### config.mk
export PLATFORM = asap7
export DESIGN_NAME = alu_16bit_extended
export DESIGN_NICKNAME = d
export VERILOG_FILES = /design/src/rtl/alu16_pkg.sv /design/src/rtl/alu16_iter_unit.sv /design/src/rtl/alu_16bit_extended.sv
export SDC_FILE = /design/constraint.sdc
export NUM_CORES = 2
export LEC_CHECK = 0
export ABC_AREA = 1
export BUFFER_PORTS_ARGS = -buffer_cell BUFx3_ASAP7_75t_R
export CORE_UTILIZATION = 26
export CORNER = TC
export CTS_BUF_LIST = BUFx16f_ASAP7_75t_R
export CTS_CLUSTER_DIAMETER = 15
export DETAILED_ROUTE_END_ITERATION = 8
export HOLD_SLACK_MARGIN = 6.0
export PLACE_DENSITY = 0.42
export SETUP_SLACK_MARGIN = 5.0
export SLEW_MARGIN = 20
export SYNTH_ARGS = -nofsm -noshare
export SYNTH_HDL_FRONTEND = slang
export SYNTH_SLANG_ARGS = --single-unit
### constraint.sdc
# times in ps, capacitances in fF
create_clock -name clk -period 5550 [get_ports clk]
set_input_delay 555 -clock clk [delete_from_list [all_inputs] [get_ports clk]]
set_output_delay 555 -clock clk [all_outputs]
set_load 3 [all_outputs]
### src/rtl/alu16_pkg.sv
// Shared opcodes, trig tables and small bit-counting helpers for the 16-bit extended ALU.
package alu16_pkg;

    typedef enum logic [7:0] {
        OpAdd      = 8'h00,
        OpSub      = 8'h01,
        OpMul      = 8'h02,
        OpDiv      = 8'h03,
        OpMod      = 8'h04,
        OpAnd      = 8'h08,
        OpOr       = 8'h09,
        OpXor      = 8'h0A,
        OpNor      = 8'h0B,
        OpNand     = 8'h0C,
        OpXnor     = 8'h0D,
        OpGt       = 8'h10,
        OpEq       = 8'h11,
        OpLt       = 8'h12,
        OpGcd      = 8'h26,
        OpLcm      = 8'h27,
        OpHamming  = 8'h28,
        OpShl      = 8'h30,
        OpShr      = 8'h31,
        OpAsr      = 8'h32,
        OpMaskHi   = 8'h38,
        OpSetLo    = 8'h39,
        OpFlipAlt  = 8'h3A,
        OpAndAlias = 8'h3C,
        OpOrAlias  = 8'h3D,
        OpInc      = 8'h40,
        OpDec      = 8'h41,
        OpAbs      = 8'h50,
        OpPow      = 8'h51,
        OpSin      = 8'h52,
        OpCos      = 8'h53,
        OpTan      = 8'h54
    } opcode_e;

    localparam logic [15:0] Q14One = 16'd16384;
    localparam logic [15:0] SatPos = 16'h7FFF;

    // Indexed by floor(min(angle, 90) / 15); entry 7 is never selected.
    localparam logic [7:0][15:0] SinLut = {
        Q14One, Q14One, 16'd15826, 16'd14189, 16'd11585, 16'd8192, 16'd4240, 16'd0
    };
    localparam logic [7:0][15:0] TanLut = {
        SatPos, SatPos, SatPos, 16'd28378, Q14One, 16'd9459, 16'd4390, 16'd0
    };

    function automatic logic [2:0] trig_index(input logic [15:0] deg);
        logic [2:0] idx;
        if (deg >= 16'd90)      idx = 3'd6;
        else if (deg >= 16'd75) idx = 3'd5;
        else if (deg >= 16'd60) idx = 3'd4;
        else if (deg >= 16'd45) idx = 3'd3;
        else if (deg >= 16'd30) idx = 3'd2;
        else if (deg >= 16'd15) idx = 3'd1;
        else                    idx = 3'd0;
        return idx;
    endfunction

    function automatic logic [4:0] pop16(input logic [15:0] x);
        logic [4:0] cnt;
        cnt = 5'd0;
        for (int i = 0; i < 16; i++) begin
            cnt = cnt + {4'd0, x[i]};
        end
        return cnt;
    endfunction

    // Count of trailing zeros; a zero input yields 0.
    function automatic logic [3:0] ctz16(input logic [15:0] x);
        logic [3:0] n;
        n = 4'd0;
        for (int i = 15; i >= 0; i--) begin
            if (x[i]) n = 4'(i);
        end
        return n;
    endfunction

endpackage

### src/rtl/alu16_iter_unit.sv
// Multi-cycle engine for GCD (binary Stein), LCM via (a/gcd)*b, and MSB-first square-and-multiply POW.
module alu16_iter_unit
    import alu16_pkg::*;
(
    input  logic        clk,
    input  logic        rst_n,
    input  logic        start,
    input  opcode_e     op,
    input  logic [15:0] a,
    input  logic [15:0] b,
    output logic        done,
    output logic [15:0] res,
    output logic        ovf
);

    localparam logic [2:0] StIdle   = 3'd0;
    localparam logic [2:0] StGcdRun = 3'd1;
    localparam logic [2:0] StLcmMul = 3'd2;
    localparam logic [2:0] StPowRun = 3'd3;
    localparam logic [2:0] StDone   = 3'd4;

    logic [2:0]  state_q, state_d;
    opcode_e     op_q, op_d;
    logic [15:0] a_q, a_d, b_q, b_d;
    logic [15:0] u_q, u_d, v_q, v_d;
    logic [3:0]  k_q, k_d, cnt_q, cnt_d;
    logic [15:0] res_q, res_d;
    logic        ovf_q, ovf_d;

    logic [3:0]  ctz_a, ctz_b, ctz_diff;
    logic [15:0] lo, hi, diff, quot;
    logic [31:0] sq, mulp, lcm_p;

    always_comb begin
        ctz_a    = ctz16(a);
        ctz_b    = ctz16(b);
        lo       = (u_q < v_q) ? u_q : v_q;
        hi       = (u_q < v_q) ? v_q : u_q;
        diff     = hi - lo;
        ctz_diff = ctz16(diff);
        sq       = {16'd0, res_q} * {16'd0, res_q};
        mulp     = {16'd0, sq[15:0]} * {16'd0, a_q};
        quot     = (u_q == 16'd0) ? 16'd0 : a_q / u_q;
        lcm_p    = {16'd0, quot} * {16'd0, b_q};
    end

    always_comb begin
        state_d = state_q;
        op_d    = op_q;
        a_d     = a_q;
        b_d     = b_q;
        u_d     = u_q;
        v_d     = v_q;
        k_d     = k_q;
        cnt_d   = cnt_q;
        res_d   = res_q;
        ovf_d   = ovf_q;
        case (state_q)
            StIdle: begin
                if (start) begin
                    a_d   = a;
                    b_d   = b;
                    op_d  = op;
                    ovf_d = 1'b0;
                    if (op == OpPow) begin
                        res_d   = 16'd1;
                        cnt_d   = 4'd15;
                        state_d = StPowRun;
                    end else if (a == 16'd0 || b == 16'd0) begin
                        res_d   = (op == OpGcd) ? (a | b) : 16'd0;
                        state_d = StDone;
                    end else begin
                        // Strip factors of two up front; the common power is restored at the end.
                        u_d     = a >> ctz_a;
                        v_d     = b >> ctz_b;
                        k_d     = (ctz_a < ctz_b) ? ctz_a : ctz_b;
                        state_d = StGcdRun;
                    end
                end
            end
            StGcdRun: begin
                if (v_q == 16'd0) begin
                    u_d     = u_q << k_q;
                    res_d   = u_q << k_q;
                    state_d = (op_q == OpLcm) ? StLcmMul : StDone;
                end else begin
                    u_d = lo;
                    v_d = diff >> ctz_diff;
                end
            end
            StLcmMul: begin
                res_d   = lcm_p[15:0];
                ovf_d   = |lcm_p[31:16];
                state_d = StDone;
            end
            StPowRun: begin
                if (b_q[cnt_q]) begin
                    res_d = mulp[15:0];
                    ovf_d = ovf_q | (|sq[31:16]) | (|mulp[31:16]);
                end else begin
                    res_d = sq[15:0];
                    ovf_d = ovf_q | (|sq[31:16]);
                end
                cnt_d = cnt_q - 4'd1;
                if (cnt_q == 4'd0) state_d = StDone;
            end
            StDone:  state_d = StIdle;
            default: state_d = StIdle;
        endcase
    end

    always_ff @(posedge clk) begin
        if (!rst_n) begin
            state_q <= StIdle;
            op_q    <= OpGcd;
            a_q     <= 16'd0;
            b_q     <= 16'd0;
            u_q     <= 16'd0;
            v_q     <= 16'd0;
            k_q     <= 4'd0;
            cnt_q   <= 4'd0;
            res_q   <= 16'd0;
            ovf_q   <= 1'b0;
        end else begin
            state_q <= state_d;
            op_q    <= op_d;
            a_q     <= a_d;
            b_q     <= b_d;
            u_q     <= u_d;
            v_q     <= v_d;
            k_q     <= k_d;
            cnt_q   <= cnt_d;
            res_q   <= res_d;
            ovf_q   <= ovf_d;
        end
    end

    assign done = (state_q == StDone);
    assign res  = res_q;
    assign ovf  = ovf_q;

endmodule

### src/rtl/alu_16bit_extended.sv
// Clocked 16-bit ALU: single-cycle datapath plus an iterative unit for GCD/LCM/POW.
module alu_16bit_extended
    import alu16_pkg::*;
#(
    parameter int unsigned WIDTH = 16
) (
    input  logic             clk,
    input  logic             rst_n,
    input  logic             in_valid,
    input  logic [WIDTH-1:0] operand_a,
    input  logic [WIDTH-1:0] operand_b,
    input  logic [7:0]       operation,
    output logic             busy,
    output logic             out_valid,
    output logic [WIDTH-1:0] result,
    output logic             carry_out
);

    opcode_e            op;
    logic               accept, is_iter, iter_done, iter_ovf;
    logic [15:0]        iter_res;
    logic [15:0]        a, b;
    logic [3:0]         amt;
    logic [2:0]         tidx;
    logic [16:0]        add_w, shl_w, shr_w;
    logic signed [16:0] asr_w;
    logic [31:0]        mul_w;
    logic [15:0]        alu_res;
    logic               alu_c;

    logic [15:0] result_q, result_d;
    logic        carry_q, carry_d, out_valid_q, out_valid_d, busy_q, busy_d;

    assign op        = opcode_e'(operation);
    assign a         = operand_a;
    assign b         = operand_b;
    assign amt       = b[3:0];
    assign tidx      = trig_index(a);
    assign is_iter   = (op == OpGcd) || (op == OpLcm) || (op == OpPow);
    assign accept    = in_valid && !busy_q;

    assign add_w = {1'b0, a} + {1'b0, b};
    assign mul_w = {16'd0, a} * {16'd0, b};
    // The extra bit on each shift captures the last bit shifted out.
    assign shl_w = {1'b0, a} << amt;
    assign shr_w = {a, 1'b0} >> amt;
    assign asr_w = $signed({a, 1'b0}) >>> amt;

    always_comb begin
        alu_res = 16'd0;
        alu_c   = 1'b0;
        case (op)
            OpAdd:  begin alu_res = add_w[15:0];  alu_c = add_w[16]; end
            OpSub:  begin alu_res = a - b;        alu_c = (a < b); end
            OpMul:  begin alu_res = mul_w[15:0];  alu_c = |mul_w[31:16]; end
            OpDiv:  begin
                alu_res = (b == 16'd0) ? 16'hFFFF : a / b;
                alu_c   = (b == 16'd0);
            end
            OpMod:  begin
                alu_res = (b == 16'd0) ? 16'hFFFF : a % b;
                alu_c   = (b == 16'd0);
            end
            OpAnd, OpAndAlias: alu_res = a & b;
            OpOr, OpOrAlias:   alu_res = a | b;
            OpXor:     alu_res = a ^ b;
            OpNor:     alu_res = ~(a | b);
            OpNand:    alu_res = ~(a & b);
            OpXnor:    alu_res = ~(a ^ b);
            OpGt:      alu_res = {15'd0, a > b};
            OpEq:      alu_res = {15'd0, a == b};
            OpLt:      alu_res = {15'd0, a < b};
            OpHamming: alu_res = {11'd0, pop16(a ^ b)};
            OpShl:  begin alu_res = shl_w[15:0];  alu_c = shl_w[16]; end
            OpShr:  begin alu_res = shr_w[16:1];  alu_c = shr_w[0]; end
            OpAsr:  begin alu_res = asr_w[16:1];  alu_c = asr_w[0]; end
            OpMaskHi:  alu_res = a & 16'hFF00;
            OpSetLo:   alu_res = a | 16'h00FF;
            OpFlipAlt: alu_res = a ^ 16'hAAAA;
            OpInc:  begin alu_res = a + 16'd1;    alu_c = (a == 16'hFFFF); end
            OpDec:  begin alu_res = a - 16'd1;    alu_c = (a == 16'd0); end
            OpAbs:  begin
                alu_res = a[15] ? (16'd0 - a) : a;
                alu_c   = (a == 16'h8000);
            end
            OpSin:  alu_res = SinLut[tidx];
            OpCos:  alu_res = SinLut[3'd6 - tidx];
            OpTan:  begin alu_res = TanLut[tidx]; alu_c = (tidx >= 3'd5); end
            default: ;
        endcase
    end

    alu16_iter_unit u_iter (
        .clk   (clk),
        .rst_n (rst_n),
        .start (accept && is_iter),
        .op    (op),
        .a     (a),
        .b     (b),
        .done  (iter_done),
        .res   (iter_res),
        .ovf   (iter_ovf)
    );

    always_comb begin
        result_d    = result_q;
        carry_d     = carry_q;
        out_valid_d = 1'b0;
        busy_d      = busy_q;
        if (iter_done) begin
            result_d    = iter_res;
            carry_d     = iter_ovf;
            out_valid_d = 1'b1;
            busy_d      = 1'b0;
        end else if (accept) begin
            if (is_iter) begin
                busy_d = 1'b1;
            end else begin
                result_d    = alu_res;
                carry_d     = alu_c;
                out_valid_d = 1'b1;
            end
        end
    end

    always_ff @(posedge clk) begin
        if (!rst_n) begin
            result_q    <= 16'd0;
            carry_q     <= 1'b0;
            out_valid_q <= 1'b0;
            busy_q      <= 1'b0;
        end else begin
            result_q    <= result_d;
            carry_q     <= carry_d;
            out_valid_q <= out_valid_d;
            busy_q      <= busy_d;
        end
    end

    assign result    = result_q;
    assign carry_out = carry_q;
    assign out_valid = out_valid_q;
    assign busy      = busy_q;

endmodule

Word-level counts from Yosys, hierarchy flattened --
Memories as Yosys holds them, arrays and structs flattened. Index checks and enable logic that the tools add are counted.
Cells by class: $mul 4, mux-type cells 107, shifts and indexed selects 7, bitwise gates (word level) 12, reductions and logical operators 36, equality and inequality tests 48, div/mod/pow operators 3, $lt $le $gt $ge 14, add/subtract/negate cells 23
Operators by type and width (count):
- 16-bit one-hot mux with 27 select lines | 1
- 16-bit 2-to-1 mux | 26
- 4-bit 2-to-1 mux | 51
- 16-bit by 16-bit multiplier with 32-bit output | 4
- 8-bit by 6-bit == test with 1-bit output (second input constant) | 12
- 16-bit zero test | 4
- 16-bit one-hot mux with 2 select lines | 2
- 16-bit one-hot mux with 4 select lines | 1
- 16-bit OR reduction | 4
- 8-bit by 7-bit == test with 1-bit output (second input constant) | 7
- 5-bit by 1-bit adder with 5-bit output | 11
- 8-bit by 4-bit == test with 1-bit output (second input constant) | 6
- 16-bit NOT | 3
- 16-bit by 4-bit right shift with 16-bit output | 3
- 16-bit by 16-bit divider with 16-bit output | 2
- 16-bit == test (second input constant) | 2
- 16-bit by 6-bit >= comparator with 1-bit output (second input constant) | 2
- 16-bit by 7-bit >= comparator with 1-bit output (second input constant) | 2
- 16-bit < comparator | 2
- 16-bit subtractor | 2
- 3-bit 2-to-1 mux | 9
- 8-bit by 5-bit == test with 1-bit output (second input constant) | 3
- 16-bit by 16-bit adder with 17-bit output | 1
- 16-bit by 4-bit << shifter with 17-bit output | 1
- 57 further kinds | 93
Storage, ports and cells: logic and storage cells 271, memories 3, output and inout bits 19, input port bits 43, memory bits (read-only) 384, register bits after elaboration 119
Memories:
- (no name shown) | words 8, bits a word 16, rd ports 1, clocked after memory_dff 0, write ports 0, line alu_16bit_extended.sv:88 | OpTan: begin alu_res = TanLut[tidx]; alu_c = (tidx >= 3'd5); end
- (no name shown) | words 8, bits a word 16, rd ports 1, clocked after memory_dff 0, write ports 0, line alu_16bit_extended.sv:87 | OpCos: alu_res = SinLut[3'd6 - tidx];
- (no name shown) | words 8, bits a word 16, rd ports 1, clocked after memory_dff 0, write ports 0, line alu_16bit_extended.sv:86 | OpSin: alu_res = SinLut[tidx];

Logic depth before layout (Yosys ltp) --
depth after elaboration 22, gate-level depth with buffers 166, gate-level depth less buffers 155

Cells and area by module --
From an unflattened synthesis, not the netlist that was laid out.
Second synthesis, totals: cell total of the unflattened synthesis 11404, area, all modules 1168.325 µm²
Modules (own cells, without submodules):
- alu16_iter_unit | area an instance 690.246 µm², instances 1, seq. area each 29.160 µm², cells an instance 6659
- alu_16bit_extended | area an instance 478.078 µm², instances 1, seq. area each 5.540 µm², cells an instance 4745

Least setup slack after synthesis --
No wires, ideal clock.
path type reg2reg, start reg u_iter.u_q[14], end reg u_iter.ovf_q (netlist: u_iter.ovf), setup time 20.7 ps, data required time 5529.3 ps, period minus slack after synthesis 3995.0 ps, cell stages (with the launch flop) 159, arrival 3974.3 ps, setup slack 1555.0 ps, path buffers 10, path through DFFHQNx1 -> BUFx6f -> NAND2x2 -> NOR2x2 -> NAND2x2 -> NOR2x2 -> NAND2x1 -> NOR2x2 -> OAI21x1 -> NOR2x1 -> INVx1 -> AOI21x1 -> NAND2x1 -> XOR2x2 -> FAx1 -> INVx1 -> AOI21x1 -> OAI21x1 -> [123 not listed] -> OA21x2 -> AO221x1 -> AO221x1 -> OA21x2 -> AO21x1 -> OA21x2 -> AO221x1 -> AO21x1 -> INVx1 -> OA21x2 -> INVx1 -> AO21x1 -> XOR2x2 -> AOI21x1 -> AND2x2 -> NAND3x1 -> OAI21x1 -> AOI21x1
On the way: cells in the longest elaborated chain, start to end 5, elaborated cells on any way between the ends 6, classes of those cells mul: 1; div: 1; mux: 2; reduce/logical: 2
Ends and longest elaborated chain:
- start, declared | line alu16_iter_unit.sv:25 | logic [15:0] u_q, u_d, v_q, v_d;
- start signal, assigned | line alu16_iter_unit.sv:129 | u_q <= u_d;
- 16-bit by 16-bit divider with 16-bit output or 16-bit zero test (tied branches) | line alu16_iter_unit.sv:43 | quot = (u_q == 16'd0) ? 16'd0 : a_q / u_q;
- 16-bit 2-to-1 mux * | line alu16_iter_unit.sv:43
- 16-bit by 16-bit multiplier with 32-bit output * | line alu16_iter_unit.sv:44 | lcm_p = {16'd0, quot} * {16'd0, b_q};
- 16-bit OR reduction * | line alu16_iter_unit.sv:93 | ovf_d = |lcm_p[31:16];
- 1-bit one-hot mux with 3 select lines * | line alu16_iter_unit.sv:58 | case (state_q)
- end signal, assigned | line alu16_iter_unit.sv:134 | ovf_q <= ovf_d;
- end, declared | line alu16_iter_unit.sv:28 | logic ovf_q, ovf_d;
Every way passes the cells marked *; elsewhere a longest branch is shown, timed or not. A chain may end at the register's enable or synchronous reset.

Worst setup path in the final report --
start reg u_iter.u_q[12], end reg u_iter.ovf_q (netlist: u_iter.ovf)
The elaborated chain is that of the path after synthesis.

==> run metrics <==
H-tree levels 4; register area share after synthesis 0.03095; CTS clock-pin slew for the worst setup and hold paths 13 ps; clock skew 13.72 ps; clock sink count 119; Distinct cells, synth 54; Max-slew headroom 0.2832; cell accounting for the most synthesized area FAx1; clock tree buffer depth 2; crit end category flip-flop; Max Clk Rate between 0.15 and 0.2 GHz; Setup TNS 0 ps; nets@finish ~11000; routed len/inst 3.380 µm; HPWL Detailed approximately 31000 µm; crit share post-route 0.9398; ys async rst share 0; global route overflow 0; yosys warns 1; Final min period 5216 ps; Post-CTS Setup Bufs 0; critical path arrival 5268 ps; synthesized flop and latch total 119; fin. max-slew vios 0; Crit path required time around 5600 ps; boundary pin count 62; Slowest-stage cell, CP FAx1; critical path class flip-flop to flip-flop; top cell type's share of synthesized area 0.1218; antenna-violating nets left 0; fillers 20790; Worst Path Max Fanout 26; top post-synthesis cells by area FAx1 12%, XOR2x2 9.5%, NAND2x1 9.5%, NOR2x1 9.2%, AOI21x1 7.9%; # setup viols final 0; vias in the first global route 79730; post-DR vias/cell 7.978; mapped cell area between 1000 and 1500 µm²; Initial Util 0.2615; post-CTS sizing 0; first-pass GRT wire length 53870 µm; Buffers on Ports 61; CTS Buf Count 17; DR pass1 iterations 5; Root Buffer BUFx16f; unrepaired setup endpoints after global routing false; outcome complete, no violations; largest net degree at the start of global routing 62; crit-path max cell delay 129 ps; Startpoint Class flip-flop; drc violations 0; Largest delay share family, worst path compound AO/OA/AOI/OAI gates; share of layout cells above drive strength 1 0.2172; Die Wd 67.66 µm; Core ar. 4287 µm²; count of final hold-check violations 0; Reg area 34.77 µm²; gp weighted congestion 0.6447; worst reg-to-reg path cell count about 140; Worst Tran Pin Value 229.4 ps; CTS hold repair buffers 0; worst hold path type flip-flop to flip-flop; Layout area overhead -0.08082%; Most used DFF post-synth DFFHQNx1; Cell Rows 242; WP buf/inv 21; CTS tree done; die height between 60 and 70 µm; total wire length 38500 µm; syn_area_per_cell 0.1024 µm²; Die Area around 4600 µm²; Hold Path Stages 1; All-Layer GR Usage 0.09849; Worst-Skew Late Latency 77 ps; cell mode on critical path AOI21x1; diode count 0; Initial DRC Count 1641; WP depth 142; MaxCap Viol Count 0; area of the multi-input gates 945.3 µm²; vias post-DR 90870; Cells after Synth 10950; Synth Net Count between 10000 and 15000
==> layout make-up <==
cell class,count,share of cell area
sequential,119,0.03104
clock inverter,12,0.001679
tap,728,0.01895
clock buffer,20,0.005727
inverter,2065,0.08136
multi-input combinational,8232,0.8439
timing repair buffer,214,0.01738
==> state kept, by name, summed over array words and instances, names as in the netlist <==
| signal | cells |
|---|---|
| u_iter.res | 16 |
| u_iter.k_q | 4 |
| u_iter.state_q | 3 |
| u_iter.op_q | 8 |
| u_iter.b_q | 16 |
| u_iter.a_q | 16 |
| carry_out | 1 |
| result | 16 |
| u_iter.cnt_q | 4 |
| u_iter.v_q | 16 |
| busy | 1 |
| u_iter.ovf | 1 |
| out_valid | 1 |
| u_iter.u_q | 16 |
==> cell usage after synthesis (76+ instances only) <==
library cell and count:
BUFx2 407, OA21x2 263, AND3x1 362, OR3x1 122, NAND3x1 161, AO32x1 137
DFFHQNx1 119, AO21x1 580, OAI21x1 674, INVx1 2033, NOR2x1 1182, NAND2x1 1216
AOI21x1 764, NOR3x1 76, XOR2x2 667, AND2x2 751, FAx1 669, XNOR2x2 112
==> kinds of logic after synthesis <==
kind of cell	synth area share
xor+xnor	0.1114
simple gates	0.3408
compound gates	0.2644
fa+ha+maj	0.1265
buf+inv	0.1259
flops	0.03095
==> path summary, 6_finish.rpt <==
check	to	slack, ps	start
worst max-delay path	u_iter.ovf	334	u_iter.u_q[12]
worst min-delay path	u_iter.op_q[6]	55	u_iter.op_q[6]
worst max register to register	u_iter.ovf	334	u_iter.u_q[12]
worst min register to register	u_iter.op_q[6]	55	u_iter.op_q[6]
==> metrics by stage <==
step | hold slack, ps | utilization | std cells | instance area (µm²) | worst slack [ps]
5_1_grt | 55.82 | 0.2613 | 11390 | 1120 | 74.32
2_1_floorplan | 51.71 | - | 10950 | 1121 | 1555
4_1_cts | 53.89 | 0.2613 | 11390 | 1120 | 344.1
3_3_place_gp | 53.25 | 0.2592 | 11350 | 1111 | 346.5
3_5_place_dp | 53.78 | 0.2593 | 11360 | 1112 | 352.6
6_report | 54.54 | 0.2613 | 11390 | 1120 | 334.2
==> routing by layer <==
metal / up-vias / track usage / routed length [µm]
M5: 5 / 0.01207 / 643
M6: 0 / 0 / 2
M7: - / 0 / 0
M2: 53370 / 0.2344 / 15400
M4: 342 / 0.02616 / 3569
M1: 32590 / - / -
M3: 4558 / 0.2037 / 18880
==> cells in the final DEF, fill, tap and decap left out, types with 5 or more instances in the layout <==
cell type and instances:
OA21x2 263, NAND2x1 1216, OR4x1 20, INVx3 6, OR2x2 38, NAND2x2 41, DFFHQNx1 114, OA211x2 62
FAx1 669, AOI221x1 23, AO221x1 64, OA22x2 6, INVx1 2025, OAI22x1 9, OR5x1 14, DFFHQNx2 5
MAJx2 39, NAND3x1 161, NOR3x1 76, AOI211x1 21, NOR2x2 34, BUFx16f 20, BUFx3 200, AO32x1 137
AO22x1 28, XNOR2x2 112, AOI21x1 764, AOI22x1 27, NOR2x1 1182, OR3x1 122, AND3x1 362, BUFx6f 13
AND5x1 33, AND2x2 751, AO21x1 580, OAI21x1 674, XOR2x2 667, INVx2 34, AND4x1 25
==> worst register-to-register path: cells and delay by family (launching register included) <==
kind | cells | stage delay (ps)
buffers and inverters | 21 | 579
AO/OA/AOI/OAI | 60 | 2041
adder cells (fa/ha/maj) | 11 | 686
AND/OR/NAND/NOR | 46 | 1625
flip-flops | 1 | 100
XOR/XNOR | 4 | 166
Power is not shown: default switching activity piles up to over one toggle a cycle in this logic, so the estimate is an artifact.
